The PDK used here is IHP SG13G2 with a modified .lib file: the timing, capacitance and power values were changed, while the .lef, .gds and wire RC files are unchanged. All results below are for the modified .lib, and differ from what the original PDK gives.

**src/rtl/pc_redirect_unit.sv**
```systemverilog
// pc_redirect_unit: fetch PC register with JR/branch/jump redirect, stall buffering and misaligned-target trap
//   clk, rst            : clock, asynchronous active-high reset
//   stall               : hold pc; a redirect seen while stalled is buffered
//   jr_control/jr_target, branch_taken/branch_target, jump/jump_index : redirect requests (priority in that order)
//   pc, pc_plus4        : registered fetch PC and its combinational successor
//   flush               : one-cycle IF/ID flush after each redirect
//   pending             : a buffered redirect awaits stall release
//   addr_error, epc     : sticky misaligned-target flag and last offending target
module pc_redirect_unit #(
    parameter logic [31:0] RESET_PC   = 32'h0000_0000,
    parameter logic [31:0] EXC_VECTOR = 32'h0000_0080
) (
    input  logic        clk,
    input  logic        rst,
    input  logic        stall,
    input  logic        jr_control,
    input  logic [31:0] jr_target,
    input  logic        branch_taken,
    input  logic [31:0] branch_target,
    input  logic        jump,
    input  logic [25:0] jump_index,
    output logic [31:0] pc,
    output logic [31:0] pc_plus4,
    output logic        flush,
    output logic        pending,
    output logic        addr_error,
    output logic [31:0] epc
);
    logic [31:0] pc_q, pc_d, epc_q, epc_d, tgt_q, tgt_d, t;
    logic        flush_q, flush_d, pending_q, pending_d, addr_error_q, addr_error_d;
    logic        r, trap;
    always_comb begin
        t = jr_control ? jr_target : branch_taken ? branch_target : {pc_q[31:28], jump_index, 2'b00};
        r = jr_control | branch_taken | jump;
        trap = r && (t[1:0] != 2'b00);
        pc_d = pc_q;
        epc_d = epc_q;
        tgt_d = tgt_q;
        flush_d = 1'b0;
        pending_d = pending_q;
        addr_error_d = addr_error_q;
        // a misaligned target traps even while stalled
        if (trap) begin
            pc_d = EXC_VECTOR;
            epc_d = t;
            addr_error_d = 1'b1;
            flush_d = 1'b1;
            pending_d = 1'b0;
        end else if (!stall) begin
            pc_d = r ? t : pending_q ? tgt_q : pc_q + 32'd4;
            flush_d = r | pending_q;
            pending_d = 1'b0;
        end else if (r) begin
            pending_d = 1'b1;
            tgt_d = t;
        end
    end
    always_ff @(posedge clk or posedge rst) begin
        if (rst) begin
            pc_q <= RESET_PC;
            epc_q <= '0;
            tgt_q <= '0;
            flush_q <= 1'b0;
            pending_q <= 1'b0;
            addr_error_q <= 1'b0;
        end else begin
            pc_q <= pc_d;
            epc_q <= epc_d;
            tgt_q <= tgt_d;
            flush_q <= flush_d;
            pending_q <= pending_d;
            addr_error_q <= addr_error_d;
        end
    end
    assign pc = pc_q;
    assign pc_plus4 = pc_q + 32'd4;
    assign flush = flush_q;
    assign pending = pending_q;
    assign addr_error = addr_error_q;
    assign epc = epc_q;
endmodule

```
**config.mk**
```make
export PLATFORM = ihp-sg13g2
export DESIGN_NAME = pc_redirect_unit
export DESIGN_NICKNAME = d
export VERILOG_FILES = /design/src/rtl/pc_redirect_unit.sv
export SDC_FILE = /design/constraint.sdc
export NUM_CORES = 1
export LEC_CHECK = 0
export ABC_AREA = 1
export ABC_CLOCK_PERIOD_IN_PS = 1900
export BUFFER_PORTS_ARGS = -buffer_cell sg13g2_buf_2
export CORE_ASPECT_RATIO = 0.5
export CORE_MARGIN = 22
export CORE_UTILIZATION = 47
export DETAILED_ROUTE_END_ITERATION = 8
export LIB_FILES = /design/modified/sg13g2_stdcell_typ_1p20V_25C.lib
export PLACE_DENSITY = 0.76
export SLEW_MARGIN = 20
export SYNTH_ARGS = -nofsm -noshare
export SYNTH_HDL_FRONTEND = slang
export SYNTH_SLANG_ARGS = --single-unit
```
**constraint.sdc**
```tcl
create_clock -name clk -period 1.9 [get_ports clk]
set_input_delay 0.475 -clock clk [delete_from_list [all_inputs] [get_ports clk]]
set_output_delay 0.475 -clock clk [all_outputs]
set_load 0.1 [all_outputs]
```
**ihp-sg13g2_excerpts/config.mk**
```make
# Excerpt of ihp-sg13g2/config.mk
# A value set with ?= is a default, which the design's own settings replace.
export DONT_USE_CELLS += \
sg13g2_lgcp_1 \
sg13g2_sighold \
sg13g2_slgcp_1 \
sg13g2_dfrbp_2
export IO_PLACER_V ?= Metal2
export IO_PLACER_H ?= Metal3
export CORE_MARGIN ?= 17.5
export PLACE_DENSITY ?= 0.65
export MIN_ROUTING_LAYER    ?= Metal2
export MAX_ROUTING_LAYER    ?= Metal5
```
**ihp-sg13g2_excerpts/tech.lef**
```lef
# Excerpt of ihp-sg13g2/lef/sg13g2_tech.lef
LAYER Metal1
  TYPE ROUTING ;
  DIRECTION HORIZONTAL ;
  PITCH 0.42 ;
  WIDTH 0.16 ;
END Metal1
LAYER Metal2
  TYPE ROUTING ;
  DIRECTION VERTICAL ;
  PITCH 0.48 ;
  WIDTH 0.20 ;
END Metal2
LAYER Metal3
  TYPE ROUTING ;
  DIRECTION HORIZONTAL ;
  PITCH 0.42 ;
  WIDTH 0.20 ;
END Metal3
LAYER Metal4
  TYPE ROUTING ;
  DIRECTION VERTICAL ;
  PITCH 0.48 ;
  WIDTH 0.20 ;
END Metal4
LAYER Metal5
  TYPE ROUTING ;
  DIRECTION HORIZONTAL ;
  PITCH 0.42 ;
  WIDTH 0.20 ;
END Metal5
# Excerpt of ihp-sg13g2/lef/sg13g2_stdcell.lef
SITE CoreSite
  CLASS CORE ;
  SIZE 0.48 BY 3.78 ;
END CoreSite
```
**ihp-sg13g2_excerpts/setRC.tcl**
```tcl
# Excerpt of ihp-sg13g2/setRC.tcl
# Resistance in kohm and capacitance in pF, per um of wire. Final timing uses extracted values instead.
set_layer_rc -layer Metal2 -resistance 2.53519E-03 -capacitance 1.69121E-04
set_layer_rc -layer Metal3 -resistance 1.54329E-03 -capacitance 1.82832E-04
set_layer_rc -layer Metal4 -resistance 6.31424E-04 -capacitance 1.66454E-04
set_layer_rc -layer Metal5 -resistance 6.84051E-04 -capacitance 8.57431E-05
set_wire_rc -signal -resistance 2.07259E-03 -capacitance 1.73072E-04
set_wire_rc -clock -resistance 2.48603E-03 -capacitance 1.44812E-04
```
**ihp-sg13g2_excerpts/modified/cells.lib**
```liberty
/* Modified .lib (not the original IHP SG13G2 values) */
/* An excerpt, not the whole library; the values are the modified ones that the flow read. It holds,
   for a selection of cell families, the type with the most instances after synthesis of run 1. Some
   cells of the worst setup path after synthesis of run 1 are included. Some of that path's arcs
   have their delay table, with only the index points near the path's slews and loads. The other
   tables are samples, cut to their first index points. Other cells, attributes and tables are
   omitted. */
/* /design/modified/sg13g2_stdcell_typ_1p20V_25C.lib (modified) */
library (sg13g2_stdcell_typ_1p20V_25C) {
  delay_model : table_lookup;
  capacitive_load_unit (1,pf);
  leakage_power_unit : "1pW";
  time_unit : "1ns";
  voltage_unit : "1V";
  nom_voltage : 1.2;
  power_lut_template (POWER_7x7ds1) {
    variable_1 : input_transition_time;
    variable_2 : total_output_net_capacitance;
  }
  lu_table_template (TIMING_DELAY_7x7ds1) {
    variable_1 : input_net_transition;
    variable_2 : total_output_net_capacitance;
  }
  power_lut_template (passive_POWER_7x1ds1) {
    variable_1 : input_transition_time;
  }
  cell (sg13g2_a21oi_1) {
    area : 9.072;
    cell_leakage_power : 111.043;
    pin (Y) {
      direction : "output";
      function : "!((A1*A2)+B1)";
      max_capacitance : 0.3;
      timing () {
        related_pin : "A1";
        timing_sense : negative_unate;
        timing_type : combinational;
        cell_rise (TIMING_DELAY_7x7ds1) {
          index_1 ("0.0186, 0.0966");
          index_2 ("0.001, 0.0234, 0.039");
          values ( \
            "0.0234551, 0.0893515, 0.134368", \
            "0.0363239, 0.105581, 0.15081" \
          );
        }
      }
    }
    pin (A1) {
      direction : "input";
      capacitance : 0.00265225;
    }
    pin (A2) {
      direction : "input";
      capacitance : 0.00268355;
    }
    pin (B1) {
      direction : "input";
      capacitance : 0.0025329;
    }
  }
  cell (sg13g2_and2_1) {
    area : 9.072;
    cell_leakage_power : 99.0792;
    pin (X) {
      direction : "output";
      function : "(A*B)";
      max_capacitance : 0.3;
      timing () {
        related_pin : "A";
        timing_sense : positive_unate;
        timing_type : combinational;
        cell_rise (TIMING_DELAY_7x7ds1) {
          index_1 ("0.0186, 0.0966, 0.174");
          index_2 ("0.001, 0.0234, 0.039");
          values ( \
            "0.0457453, 0.0932066, 0.123362", \
            "0.0679562, 0.116089, 0.146192", \
            "0.0825316, 0.131235, 0.161493" \
          );
        }
      }
    }
    pin (A) {
      direction : "input";
      capacitance : 0.00340703;
    }
    pin (B) {
      direction : "input";
      capacitance : 0.0033984;
    }
  }
  cell (sg13g2_buf_1) {
    area : 7.2576;
    cell_leakage_power : 122.452;
    pin (X) {
      direction : "output";
      function : "A";
      max_capacitance : 0.3;
      timing () {
        related_pin : "A";
        timing_sense : positive_unate;
        timing_type : combinational;
        cell_rise (TIMING_DELAY_7x7ds1) {
          index_1 ("0.0186, 0.0966");
          index_2 ("0.001, 0.0234, 0.039");
          values ( \
            "0.0332996, 0.0772611, 0.106457", \
            "0.0555928, 0.0999828, 0.129226" \
          );
        }
      }
    }
    pin (A) {
      direction : "input";
      capacitance : 0.00219549;
    }
  }
  cell (sg13g2_dfrbpq_1) {
    area : 48.9888;
    cell_leakage_power : 321.625;
    pin (Q) {
      direction : "output";
      function : "IQ";
      max_capacitance : 0.3;
      timing () {
        related_pin : "CLK";
        timing_sense : non_unate;
        timing_type : rising_edge;
        cell_rise (TIMING_DELAY_7x7ds1) {
          index_1 ("0.0186, 0.0966, 0.174");
          index_2 ("0.108, 0.18");
          values ( \
            "0.360464, 0.517814", \
            "0.390471, 0.547921", \
            "0.410607, 0.567995" \
          );
        }
      }
    }
    pin (CLK) {
      direction : "input";
      capacitance : 0.0026312;
      internal_power () {
        rise_power (passive_POWER_7x1ds1) {
          index_1 ("0.0186, 0.0966");
          values ( \
            "0.00673855, 0.0065029" \
          );
        }
      }
    }
    pin (D) {
      direction : "input";
      capacitance : 0.00134864;
    }
    pin (RESET_B) {
      direction : "input";
      capacitance : 0.00483233;
    }
    ff (IQ,IQN) {
      clear : "RESET_B'";
      clocked_on : "CLK";
      next_state : "D";
    }
  }
  cell (sg13g2_inv_1) {
    area : 5.4432;
    cell_leakage_power : 46.6224;
    pin (Y) {
      direction : "output";
      function : "!(A)";
      max_capacitance : 0.3;
      timing () {
        related_pin : "A";
        timing_sense : negative_unate;
        timing_type : combinational;
        cell_rise (TIMING_DELAY_7x7ds1) {
          index_1 ("0.0186, 0.0966");
          index_2 ("0.001, 0.0234");
          values ( \
            "0.0172743, 0.0713134", \
            "0.0334601, 0.106998" \
          );
        }
      }
    }
    pin (A) {
      direction : "input";
      capacitance : 0.0026954;
    }
  }
  cell (sg13g2_nand2_1) {
    area : 7.2576;
    cell_leakage_power : 59.3093;
    pin (Y) {
      direction : "output";
      function : "!(A*B)";
      max_capacitance : 0.3;
      internal_power () {
        related_pin : "B";
        rise_power (POWER_7x7ds1) {
          index_1 ("0.0186, 0.0966");
          index_2 ("0.001, 0.0234");
          values ( \
            "0.00101662, 0.00109351", \
            "0.000937114, 0.00102257" \
          );
        }
      }
    }
    pin (A) {
      direction : "input";
      capacitance : 0.00334768;
    }
    pin (B) {
      direction : "input";
      capacitance : 0.00345462;
    }
  }
  cell (sg13g2_nand4_1) {
    area : 10.8864;
    pin (Y) {
      direction : "output";
      function : "!(A*B*C*D)";
      max_capacitance : 0.3;
      timing () {
        related_pin : "A";
        timing_sense : negative_unate;
        timing_type : combinational;
        cell_fall (TIMING_DELAY_7x7ds1) {
          index_1 ("0.0186, 0.0966, 0.174");
          index_2 ("0.001, 0.0234, 0.039");
          values ( \
            "0.0417138, 0.172433, 0.261862", \
            "0.0607972, 0.196736, 0.286499", \
            "0.0742432, 0.221004, 0.311333" \
          );
        }
      }
    }
    pin (A) {
      direction : "input";
      capacitance : 0.00333039;
    }
    pin (B) {
      direction : "input";
      capacitance : 0.00349199;
    }
    pin (C) {
      direction : "input";
      capacitance : 0.00351372;
    }
    pin (D) {
      direction : "input";
      capacitance : 0.00347923;
    }
  }
  cell (sg13g2_nor2_1) {
    area : 7.2576;
    cell_leakage_power : 91.2159;
    pin (Y) {
      direction : "output";
      function : "!(A+B)";
      max_capacitance : 0.3;
    }
    pin (A) {
      direction : "input";
      capacitance : 0.0031319;
    }
    pin (B) {
      direction : "input";
      capacitance : 0.00300663;
    }
  }
  cell (sg13g2_nor2b_2) {
    area : 12.7008;
    pin (Y) {
      direction : "output";
      function : "!(A+!B_N)";
      max_capacitance : 0.6;
      timing () {
        related_pin : "A";
        timing_sense : negative_unate;
        timing_type : combinational;
        cell_rise (TIMING_DELAY_7x7ds1) {
          index_1 ("0.0186, 0.0966, 0.174, 0.3294");
          index_2 ("0.001, 0.0468");
          values ( \
            "0.0282641, 0.153565", \
            "0.0472009, 0.186064", \
            "0.0567669, 0.216956", \
            "0.0700593, 0.270171" \
          );
        }
      }
      timing () {
        related_pin : "B_N";
        timing_sense : positive_unate;
        timing_type : combinational;
        cell_rise (TIMING_DELAY_7x7ds1) {
          index_1 ("0.3294, 0.6408");
          index_2 ("0.001, 0.0468, 0.078");
          values ( \
            "0.164584, 0.291485, 0.374364", \
            "0.211768, 0.342809, 0.425704" \
          );
        }
      }
    }
    pin (A) {
      direction : "input";
      capacitance : 0.0058418;
    }
    pin (B_N) {
      direction : "input";
      capacitance : 0.00276088;
    }
  }
  cell (sg13g2_o21ai_1) {
    area : 9.072;
    cell_leakage_power : 81.0496;
    pin (Y) {
      direction : "output";
      function : "!((A1+A2)*B1)";
      max_capacitance : 0.3;
      timing () {
        related_pin : "A1";
        timing_sense : negative_unate;
        timing_type : combinational;
        cell_rise (TIMING_DELAY_7x7ds1) {
          index_1 ("0.0186, 0.0966, 0.174");
          index_2 ("0.001, 0.0234, 0.039");
          values ( \
            "0.0327523, 0.109577, 0.162182", \
            "0.0467207, 0.125456, 0.178199", \
            "0.0558032, 0.139045, 0.191982" \
          );
        }
      }
      internal_power () {
        related_pin : "B1";
        rise_power (POWER_7x7ds1) {
          index_1 ("0.0186, 0.0966, 0.174");
          index_2 ("0.001, 0.0234");
          values ( \
            "0.00155353, 0.00202463", \
            "0.00141284, 0.00180812", \
            "0.00154886, 0.00167542" \
          );
        }
      }
    }
    pin (A1) {
      direction : "input";
      capacitance : 0.00330412;
    }
    pin (A2) {
      direction : "input";
      capacitance : 0.00327379;
    }
    pin (B1) {
      direction : "input";
      capacitance : 0.00314544;
    }
  }
  cell (sg13g2_or2_1) {
    area : 9.072;
    cell_leakage_power : 118.342;
    pin (X) {
      direction : "output";
      function : "(A+B)";
      max_capacitance : 0.3;
      timing () {
        related_pin : "A";
        timing_sense : positive_unate;
        timing_type : combinational;
        cell_rise (TIMING_DELAY_7x7ds1) {
          index_1 ("0.0186, 0.0966, 0.174");
          index_2 ("0.001, 0.0234");
          values ( \
            "0.03382, 0.0734046", \
            "0.0561182, 0.0960168", \
            "0.0704982, 0.110918" \
          );
        }
      }
    }
    pin (A) {
      direction : "input";
      capacitance : 0.00320937;
    }
    pin (B) {
      direction : "input";
      capacitance : 0.00298626;
    }
  }
  cell (sg13g2_xnor2_1) {
    area : 14.5152;
    cell_leakage_power : 114.913;
    pin (Y) {
      direction : "output";
      function : "!(A^B)";
      max_capacitance : 0.3;
      timing () {
        related_pin : "B";
        timing_sense : non_unate;
        timing_type : combinational;
        cell_rise (TIMING_DELAY_7x7ds1) {
          index_1 ("0.0186, 0.0966, 0.174");
          index_2 ("0.0648, 0.108");
          values ( \
            "0.20524, 0.327027", \
            "0.223086, 0.345112", \
            "0.240363, 0.362298" \
          );
        }
      }
    }
    pin (A) {
      direction : "input";
      capacitance : 0.00556557;
    }
    pin (B) {
      direction : "input";
      capacitance : 0.00503743;
    }
  }
}
```
The following results are with the modified .lib, not the original.
Use of the excerpt's cells after synthesis of run 1
- cells by type (cell ; count ; area (um^2)):
    dfrbpq_1 ; 99 ; 4849.9
    nand2_1 ; 90 ; 653.2
    nor2_1 ; 72 ; 522.5
    o21ai_1 ; 68 ; 616.9
    inv_1 ; 53 ; 288.5
    a21oi_1 ; 47 ; 426.4
    buf_1 ; 35 ; 254.0
    and2_1 ; 25 ; 226.8
    xnor2_1 ; 16 ; 232.2
    nand4_1 ; 7 ; 76.2
    nor2b_2 ; 5 ; 63.5
    or2_1 ; 1 ; 9.1
    types not in the excerpt (14) ; 83 ; 1111.7
    all cells ; 601 ; 9330.9

Worst setup path after synthesis of run 1, arc by arc
OpenSTA, ideal clock, no wires.
- path kind: register to output
- clock arrival at the launching flip-flop: 0.0000 ns
- arcs (cell ; timing arc ; edges ; slew at the input (ns) ; load (pF) ; cell delay (ns) ; output arrival (ns)):
    dfrbpq_1 ; CLK -> Q ; rise -> rise ; 0.0000 ; 0.1120 ; 0.3620 ; 0.3620
    nor2b_2 ; B_N -> Y ; rise -> rise ; 0.3621 ; 0.0112 ; 0.1978 ; 0.5598
    nand4_1 ; A -> Y ; rise -> fall ; 0.0662 ; 0.0107 ; 0.1113 ; 0.6712
    nor2b_2 ; A -> Y ; fall -> rise ; 0.1377 ; 0.0112 ; 0.0856 ; 0.7568
    nand4_1 ; A -> Y ; rise -> fall ; 0.0757 ; 0.0133 ; 0.1298 ; 0.8866
    nor2b_2 ; A -> Y ; fall -> rise ; 0.1578 ; 0.0210 ; 0.1229 ; 1.0095
    nand4_1 ; A -> Y ; rise -> fall ; 0.1122 ; 0.0130 ; 0.1375 ; 1.1470
    nor2b_2 ; A -> Y ; fall -> rise ; 0.1572 ; 0.0119 ; 0.0918 ; 1.2388
    nand4_1 ; A -> Y ; rise -> fall ; 0.0809 ; 0.0107 ; 0.1153 ; 1.3542
    nor2b_2 ; A -> Y ; fall -> rise ; 0.1410 ; 0.0220 ; 0.1221 ; 1.4763
    nand4_1 ; A -> Y ; rise -> fall ; 0.1134 ; 0.0050 ; 0.0885 ; 1.5648
    xnor2_1 ; B -> Y ; fall -> rise ; 0.0860 ; 0.1051 ; 0.3344 ; 1.8992
- arrival: 1.8992 ns
- required time: 1.4250 ns
- path slack: -0.4742 ns

The following results are with the modified .lib, not the original.
==> results.yml, run 1 <==
pwr:
  power.density_nw_per_um2: 396
  design_power_total_uw: 5030
  irDropWorstVdd_v: 0.00868
  leakagePower_uw: 0.386
critical_path:
  worstPathRequired_ns: 1.42
  crit_fanout: 4
  cp-end-kind: "output port"
  cp-start-kind: "flop"
  slowest_stage: "dfrbpq_2"
  path_cells: "nand2_2 -> nor2b_2 -> nand4_1 -> buf_2 -> nor2b_2 -> nand4_1 -> nor2b_2 -> nand4_1 -> nor2b_2 -> nand4_1 -> buf_2 -> nor2b_2 -> buf_1 -> nand4_1 -> xnor2_1 -> buf_8"
  crit_arrival_ns: 1.55
  max_stage_delay_ns: 0.15
  critical_path_class: "flop to output port"
drt:
  drc: 0
  first_pass_iters: 4
  detail-route-antenna-nets: 0
  vias_per_cell: 5.95
  vias: 5406
  drt-wirelength-per-cell_um: 29.3
  drtIter0Drc: 486
  wl_um: 26600
logic_synthesis:
  synth_nets: 697
  synth_seq_area_share_pct: 52.0
  syn-cell-area_um2: 9330
  yosys.cell_types.count: 26
  syn_area_per_cell_um2: 15.5
  synth_top_area_share_pct: 52.0
  synth_top_flop_cell: "dfrbpq_1"
  synth-seq-cells: 99
  ys_warn_count: 1
  yosys-top-cells-area: "dfrbpq_1 (52%), nand2_1 (7.0%), o21ai_1 (6.6%)"
  synth_top_area_cell: "dfrbpq_1"
  syn_inst: 601
timing:
  slew_headroom_pct: 88.9
  drv_fanout: 1
  slew_violations: 0
  hold_violations: 0
  setup_tns_ns: -0.681
  setup_ws_ns: -0.124
  fmax_mhz: 494
  tightest_slew_ns: 0.279
  rsz0062_at_grt: "yes"
  period_share_pct: 107
  fin_skew_ns: 0.00601
  final-setup-viol-count: 9
  period_needed_ns: 2.02
global_route:
  antenna_found_initial: 0
  grt_pass1_wl_um: 38900
  grt_usage_pct: 10.0
  grt_max_degree: 17
  grt_pass1_vias: 5306
  grt_overflow: 0
outcome:
  status: "finished with violations"
  violations: "max-fanout violations, negative setup slack"
finish:
  syn_to_final_growth_pct: 36.0
  layout.nets: 991
  n_antenna_cell: 0
  drive_gt1_share_pct: 27.2
  final_area_um2: 12700
  final_util_pct: 65.0
clocking:
  cts_tree: "built"
  cts_inserted_buffers: 17
  clock_latency_ns: 0.19
  cts_root_buf: "buf_8"
  path_clk_slew_ns: 0.02
  ctsLongestPathBuffers: 2
  htreeDepth: 4
  cts_sinks: 99
floorplan:
  ioPinCount: 195
  taps: 0
  die_y_um: 144
  die_w_um: 243
  core_um2: 19500
  rows: 26
  start_util_pct: 47.8
  die_area_um2: 34900
hold_path:
  worstHoldPathType: "flop to flop"
placed_design:
  io_buffer_count: 194
  dpl_cell_area_um2: 11500
  pre_cts_slack_ns: -0.0473
  place.gp.congestion: 0.548
  dp_hpwl_um: 21000
run:
  drv_cap: 0
[final timing paths]
kind,slack (ns),depth (start not counted),endpoint,start
min in group asynchronous,0.48,2,epc[28],rst
max in group asynchronous,1.00,5,epc[27],rst
max reg2reg,-0.08,31,pc[27],pc[2]
min reg2reg,0.21,2,tgt_q[2],tgt_q[2]
max,-0.12,16,pc_plus4[31],pc[2]
min,0.21,2,tgt_q[2],tgt_q[2]
[cell usage after synthesis (2+ instances only)]
master,n
xnor2_1,16
inv_1,53
buf_8,3
buf_1,35
buf_4,2
nor2b_1,5
a21oi_2,3
nand4_1,7
and2_1,25
o21ai_1,68
a22oi_1,15
a21oi_1,47
nand3_1,2
nand2_1,90
nor2b_2,5
nor2_1,72
xor2_1,8
dfrbpq_1,99
a221oi_1,39
[state kept, by name (all words and copies together) (netlist names)]
register and count:
addr_error 1, tgt_q 32, epc 32, pc 32, pending 1, flush 1
[cell families after synthesis]
kind of cell           Yosys count  synth area share [%]
AO/OA/AOI/OAI                  172                  19.5
XOR/XNOR                        24                  3.73
buffers and inverters           96                  7.18
flip-flops                      99                  52.0
AND/OR/NAND/NOR                210                  17.7
[power breakdown]
part           switching, uW  internal [uW]
clock network            636           1020
logic                   1070            260
registers                106           1930
[critical path: cells and delay by family (launching register included)]
kind,cells,cell delay (ns)
AND/OR/NAND/NOR,11,0.84
XOR/XNOR,1,0.08
flip-flops,1,0.15
buffers and inverters,4,0.28
[cell type report]
class                      instances  area (um2)
clock buffer                      19         764
clock inverter                    13        70.8
fill                             983        6840
inverter                          55         308
multi-input combinational        406        3830
sequential                        99        4860
timing repair buffer             316        2860
[metrics by stage]
stage | hold WS (ns) | std cells
floorplan | 0.193 | 601
global placement | 0.201 | 832
detailed placement | 0.202 | 832
CTS | 0.206 | 901
global route | 0.215 | 908
finish | 0.207 | 908
[cells in the final DEF (no fill, tap or decap), types with 7 or more instances in the layout]
| master | Yosys | routed |
|---|---|---|
| dfrbpq_1 | 99 | 96 |
| nor2b_2 | 5 | 7 |
| a21oi_1 | 47 | 46 |
| nand2_1 | 90 | 89 |
| and2_1 | 25 | 25 |
| buf_16 | 0 | 16 |
| o21ai_1 | 68 | 68 |
| buf_2 | 1 | 197 |
| xnor2_1 | 16 | 16 |
| buf_1 | 35 | 108 |
| a221oi_1 | 39 | 39 |
| a22oi_1 | 15 | 15 |
| xor2_1 | 8 | 8 |
| buf_8 | 3 | 14 |
| inv_1 | 53 | 65 |
| nor2_1 | 72 | 71 |
| nand4_1 | 7 | 7 |
[layer usage]
layer   vias up  routed length [um]  GRT usage [%]
Metal1     2711                   -              -
Metal2     2487               15100           27.7
Metal3      204               10200           13.9
Metal4        4                1270          0.458
Metal5        -                   4              0
[timing repair]
action,CTS,global route
hold buffers,0,0
pin swaps,4,6
gates resized for setup,9,7
setup buffers,37,14
endpoints found under the setup margin,11,13
No activity file was read; power rests on OpenSTA's default activity.
==> inputs of run 2 (changes only) <==
Settings changed: BUFFER_PORTS_ARGS -buffer_cell sg13g2_buf_2 to -buffer_cell sg13g2_buf_4, MAX_ROUTING_LAYER set to Metal4.
The following results are with the modified .lib, not the original.
==> run 2 against run 1 <==
Net effect:
- the run still ends with max-fanout violations, negative setup slack unresolved
- global-route usage up 4.2 points
- via count down 0.67%
- critical path type unchanged
- register-to-register slack better by 0.46 ns
- total power up 1.9%
- non-clock buffer count down 8
- highest routed layer is now Metal4
- core utilization up 5.0 points
- die area unchanged
- count of clock-buffer cells in the layout unchanged
- cell area up 7.7%
==> results.yml, run 2 (synthesized netlist as in run 1, its figures left out) <==
clocking:
  path_clk_slew_ns: 0.02
  cts_inserted_buffers: 17
  cts_tree: "built"
  cts_root_buf: "buf_8"
  cts_sinks: 99
  clock_latency_ns: 0.19
  htreeDepth: 4
  ctsHoldBuffers: 0
  ctsLongestPathBuffers: 2
drt:
  vias_per_cell: 5.97
  wl_um: 27200
  wl_metal3_um: 10300
  first_pass_iters: 4
  drc: 0
  vias: 5370
  metal2_length_um: 15900
  drt-wirelength-per-cell_um: 30.3
  top_layer: "Metal4"
  drtIter0Drc: 388
  detail-route-antenna-nets: 0
  metal4WireLength_um: 964
hold_path:
  worstHoldPathType: "flop to flop"
  min_from: "tgt_q[2]"
  whs_endpoint: "tgt_q[2]"
  hold_depth: 2
timing:
  fmax_mhz: 498
  period_share_pct: 106
  rsz0062_at_grt: "yes"
  final-setup-viol-count: 8
  fin_skew_ns: 0.00790
  setup_tns_ns: -0.594
  hold_violations: 0
  tightest_slew_ns: 0.352
  setup_ws_ns: -0.108
  slew_violations: 0
  slew_headroom_pct: 86.0
  period_needed_ns: 2.01
  drv_fanout: 1
critical_path:
  crit_fanout: 5
  r2r_cells: 19
  r2r_slack_ns: 0.38
  critical_path_class: "flop to output port"
  crit_arrival_ns: 1.53
  reg2reg_to: "pc[31]"
  cp-start-kind: "flop"
  worstPathRequired_ns: 1.42
  reg2reg_from: "pc[3]"
  cp-end-kind: "output port"
floorplan:
  rows: 26
  ioPinCount: 195
  die_area_um2: 34900
  start_util_pct: 47.8
  die_w_um: 243
  core_um2: 19500
  taps: 0
  die_y_um: 144
run:
  drv_cap: 0
placed_design:
  place.gp.congestion: 0.685
  dp_hpwl_um: 21700
  io_buffer_count: 194
  dp_cells: 835
finish:
  layout.nets: 983
  final_util_pct: 70.0
  fill_cells: 871
  mostFrequentLayoutCell: "buf_4"
  final_cell_mix: "buf_4 (182), buf_1 (105), dfrbpq_1 (96)"
  n_antenna_cell: 0
  drive_gt1_share_pct: 27.2
  syn_to_final_growth_pct: 46.5
  final_cells: 900
pwr:
  power.density_nw_per_um2: 375
  irDropWorstVdd_v: 0.00467
  leakagePower_uw: 0.384
global_route:
  grt_pass1_vias: 5397
  grt_overflow: 0
  antenna_found_initial: 0
  grt_max_degree: 17
  grt_usage_pct: 14.3
  grt_pass1_wl_um: 39900
outcome:
  status: "finished with violations"
  violations: "max-fanout violations, negative setup slack"
run 2: what timing repair did:
item                                    4_1_cts  5_1_grt
setup buffers                                28       13
pin swaps                                     3        9
gates resized for setup                      14       10
endpoints found under the setup margin       11       14
run 2: area by class of cell:
cell class,instances,area (um2),share of cell area (%)
sequential,99,4860,35.5
multi-input combinational,406,3840,28.1
timing repair buffer,308,3830,28.0
clock buffer,19,764,5.59
inverter,55,308,2.26
clock inverter,13,70.8,0.518
run 2: layer usage:
layer / vias up / GRT usage, %
Metal3: 156 / 14.1
Metal4: 0 / 0.131
Metal5: - / -
Metal2: 2513 / 28.7
Metal1: 2701 / -
run 2: how the worst max path moves through the flow:
stage / from / endpoint / slack [ns]
floorplan: pc[6] / pc_plus4[29] / -0.36
CTS: pc[2] / pc_plus4[30] / -0.08
global placement: pc[2] / pc_plus4[29] / 0.01
global route: pc[3] / pc_plus4[31] / -0.23
finish: pc[3] / pc_plus4[31] / -0.11
detailed placement: pc[2] / pc_plus4[30] / -0.07
run 2: where the power goes:
group	internal [uW]	switching, uW
sequential	1930	115
combinational	357	1070
clock	1020	628
total	3310	1820
run 2: metrics by stage:
stage / setup slack [ns] / instance area, um2 / hold WS [ns] / power (uW)
detailed placement: -0.0704 / 12400 / 0.201 / 3450
floorplan: -0.357 / 9350 / 0.193 / 2980
CTS: -0.0802 / 13600 / 0.206 / 5130
global placement: 0.0146 / 12400 / 0.200 / 3430
global route: -0.229 / 13700 / 0.213 / 5310
finish: -0.108 / 13700 / 0.206 / 5130
run 2: critical path: stages (launching register included):
cell and delay (ns):
dfrbpq_2 0.14, nand2_2 0.05, nor2b_2 0.06, nand4_1 0.06, buf_2 0.07, nor2b_2 0.05, nand4_1 0.12, nor2b_2 0.08
nand4_1 0.12, nor2b_2 0.11, nand4_1 0.08, buf_2 0.07, nor2b_2 0.06, buf_8 0.06, nand4_1 0.08, xnor2_1 0.08
buf_8 0.08
==> inputs of run 3 (changes only) <==
Settings changed: SETUP_SLACK_MARGIN set to 0.2.
The following results are with the modified .lib, not the original.
==> run 3 against run 2 <==
Net effect:
- the run still ends with max-fanout violations, negative setup slack unresolved
- worst setup slack worse by 0.10 ns
- clock skew about the same
- global-route usage up 0.80 points
- highest routed layer unchanged
==> results.yml, run 3 (synthesized netlist as in run 1, its figures left out) <==
timing:
  drv_fanout: 1
  slew_headroom_pct: 91.2
  slew_violations: 0
  hold_violations: 0
  setup_ws_ns: -0.210
  hold_slack_ns: 0.209
  rsz0062_at_grt: "yes"
  final-setup-viol-count: 16
  period_needed_ns: 2.11
  fin_skew_ns: 0.00782
  tightest_slew_ns: 0.220
  period_share_pct: 111
  fmax_mhz: 474
floorplan:
  ioPinCount: 195
  start_util_pct: 47.8
  taps: 0
  core_um2: 19500
  rows: 26
  die_area_um2: 34900
  die_y_um: 144
  die_w_um: 243
clocking:
  cts_sinks: 99
  ctsLongestPathBuffers: 2
  cts_tree: "built"
  clock_latency_ns: 0.19
  path_clk_slew_ns: 0.02
  ctsHoldBuffers: 0
  cts_root_buf: "buf_8"
  htreeDepth: 4
  cts_inserted_buffers: 17
pwr:
  design_power_total_uw: 5190
  pwr-share-comb_pct: 28.7
  switchingPower_uw: 1860
  power_frac_clock_pct: 31.8
  seqPwrFrac_pct: 39.5
  internal_power_uw: 3330
  power.density_nw_per_um2: 363
  leakagePower_uw: 0.370
  irDropWorstVdd_v: 0.00602
  switching_share_pct: 35.8
global_route:
  grt_overflow: 0
  grt_usage_pct: 15.1
  grt_max_degree: 17
  grt_pass1_wl_um: 42300
  grt_pass1_vias: 5675
  antenna_found_initial: 0
drt:
  vias_per_cell: 6.03
  metal2_length_um: 16200
  drt-wirelength-per-cell_um: 30.3
  drtIter0Drc: 430
  drc: 0
  detail-route-antenna-nets: 0
  first_pass_iters: 5
  wl_um: 29200
  metal4WireLength_um: 1900
  vias: 5813
  wl_metal3_um: 11100
finish:
  n_antenna_cell: 0
  final_area_um2: 14300
  multi_input_area_um2: 3860
  fill_cells: 840
  drive_gt1_share_pct: 29.6
  final_util_pct: 73.3
  layout.area.seq_um2: 4860
  syn_to_final_growth_pct: 53.3
  layout.nets: 1049
  mostFrequentLayoutCell: "buf_4"
  final_cell_mix: "buf_4 (173), buf_1 (138), dfrbpq_1 (93)"
hold_path:
  worstHoldPathType: "flop to flop"
  min_from: "tgt_q[28]"
  hold_depth: 2
critical_path:
  cp-startpoint: "pc[2]"
  critical_path_class: "flop to output port"
  crit_arrival_ns: 1.64
  cp-end-kind: "output port"
  cp-start-kind: "flop"
  worstPathRequired_ns: 1.42
  r2r_slack_ns: -0.19
  crit_fanout: 2
  r2r_cells: 34
  reg2reg_from: "pc[2]"
placed_design:
  dpl_cell_area_um2: 12400
  place.gp.congestion: 0.663
  pre_cts_slack_ns: -0.0761
  dp_hpwl_um: 21400
  io_buffer_count: 194
run:
  drv_cap: 0
outcome:
  violations: "max-fanout violations, negative setup slack"
  status: "finished with violations"
[run 3: changes by cell type in the layout (fill, tap and decap cells not counted), sizes merged]
cell	before	now
buf	327	391
[run 3: final cells by class]
class	instances	share of cell area [%]
multi-input combinational	406	27.0
timing repair buffer	374	31.1
sequential	99	34.0
clock inverter	13	0.495
clock buffer	17	5.24
inverter	55	2.18
[run 3: final timing paths]
| path | end |
|---|---|
| worst max register to register | pc[31] |
| worst max-delay path | pc_plus4[6] |
| min in group asynchronous | epc[31] |
| max in group asynchronous | pc[8] |
| worst min-delay path | tgt_q[28] |
| worst min register to register | tgt_q[28] |
[run 3: stage by stage]
step                      std cells  setup TNS (ns)
after floorplan                 601           -2.65
after global placement          830        -0.00129
after detailed placement        830          -0.296
after CTS                       941          -0.225
after global routing            964           -3.84
final                           964           -2.08
[run 3: power by group through the flow]
stage,sequential [uW],combinational [uW],clock (uW)
after floorplan,2550,440,0
after global placement,2050,1390,0
after detailed placement,2050,1400,0
after CTS,2050,1450,1650
after global routing,2070,1570,1730
final,2050,1490,1650
[run 3: layer usage]
| metal | up-vias | GRT usage [%] | part of all wire (%) |
|---|---|---|---|
| Metal4 | 0 | 0.602 | 6.5 |
| Metal1 | 2815 | - | - |
| Metal3 | 272 | 15.0 | 38 |
| Metal2 | 2726 | 29.6 | 56 |
| Metal5 | - | - | 0 |
[run 3: critical path, cell delays in order, from the launching register on]
cell      delay [ns]
dfrbpq_2        0.14
nand2_2         0.04
nor2b_2         0.06
buf_1           0.05
buf_1           0.04
buf_1           0.04
buf_2           0.05
buf_2           0.04
buf_2           0.04
buf_1           0.04
buf_1           0.04
buf_1           0.04
buf_1           0.05
buf_2           0.05
buf_2           0.05
buf_1           0.04
buf_1           0.04
buf_1           0.04
buf_1           0.04
buf_1           0.04
buf_1           0.04
buf_1           0.04
buf_2           0.05
inv_2           0.02
nor2_2          0.08
buf_1           0.06
xor2_1          0.08
buf_8           0.08
[run 3: timing repair]
item,in CTS,in global routing
hold endpoints to repair,0,0
gates cloned,0,0
pin swaps,13,12
endpoints found under the setup margin,17,24
resized for setup,24,46
setup buffers,81,23
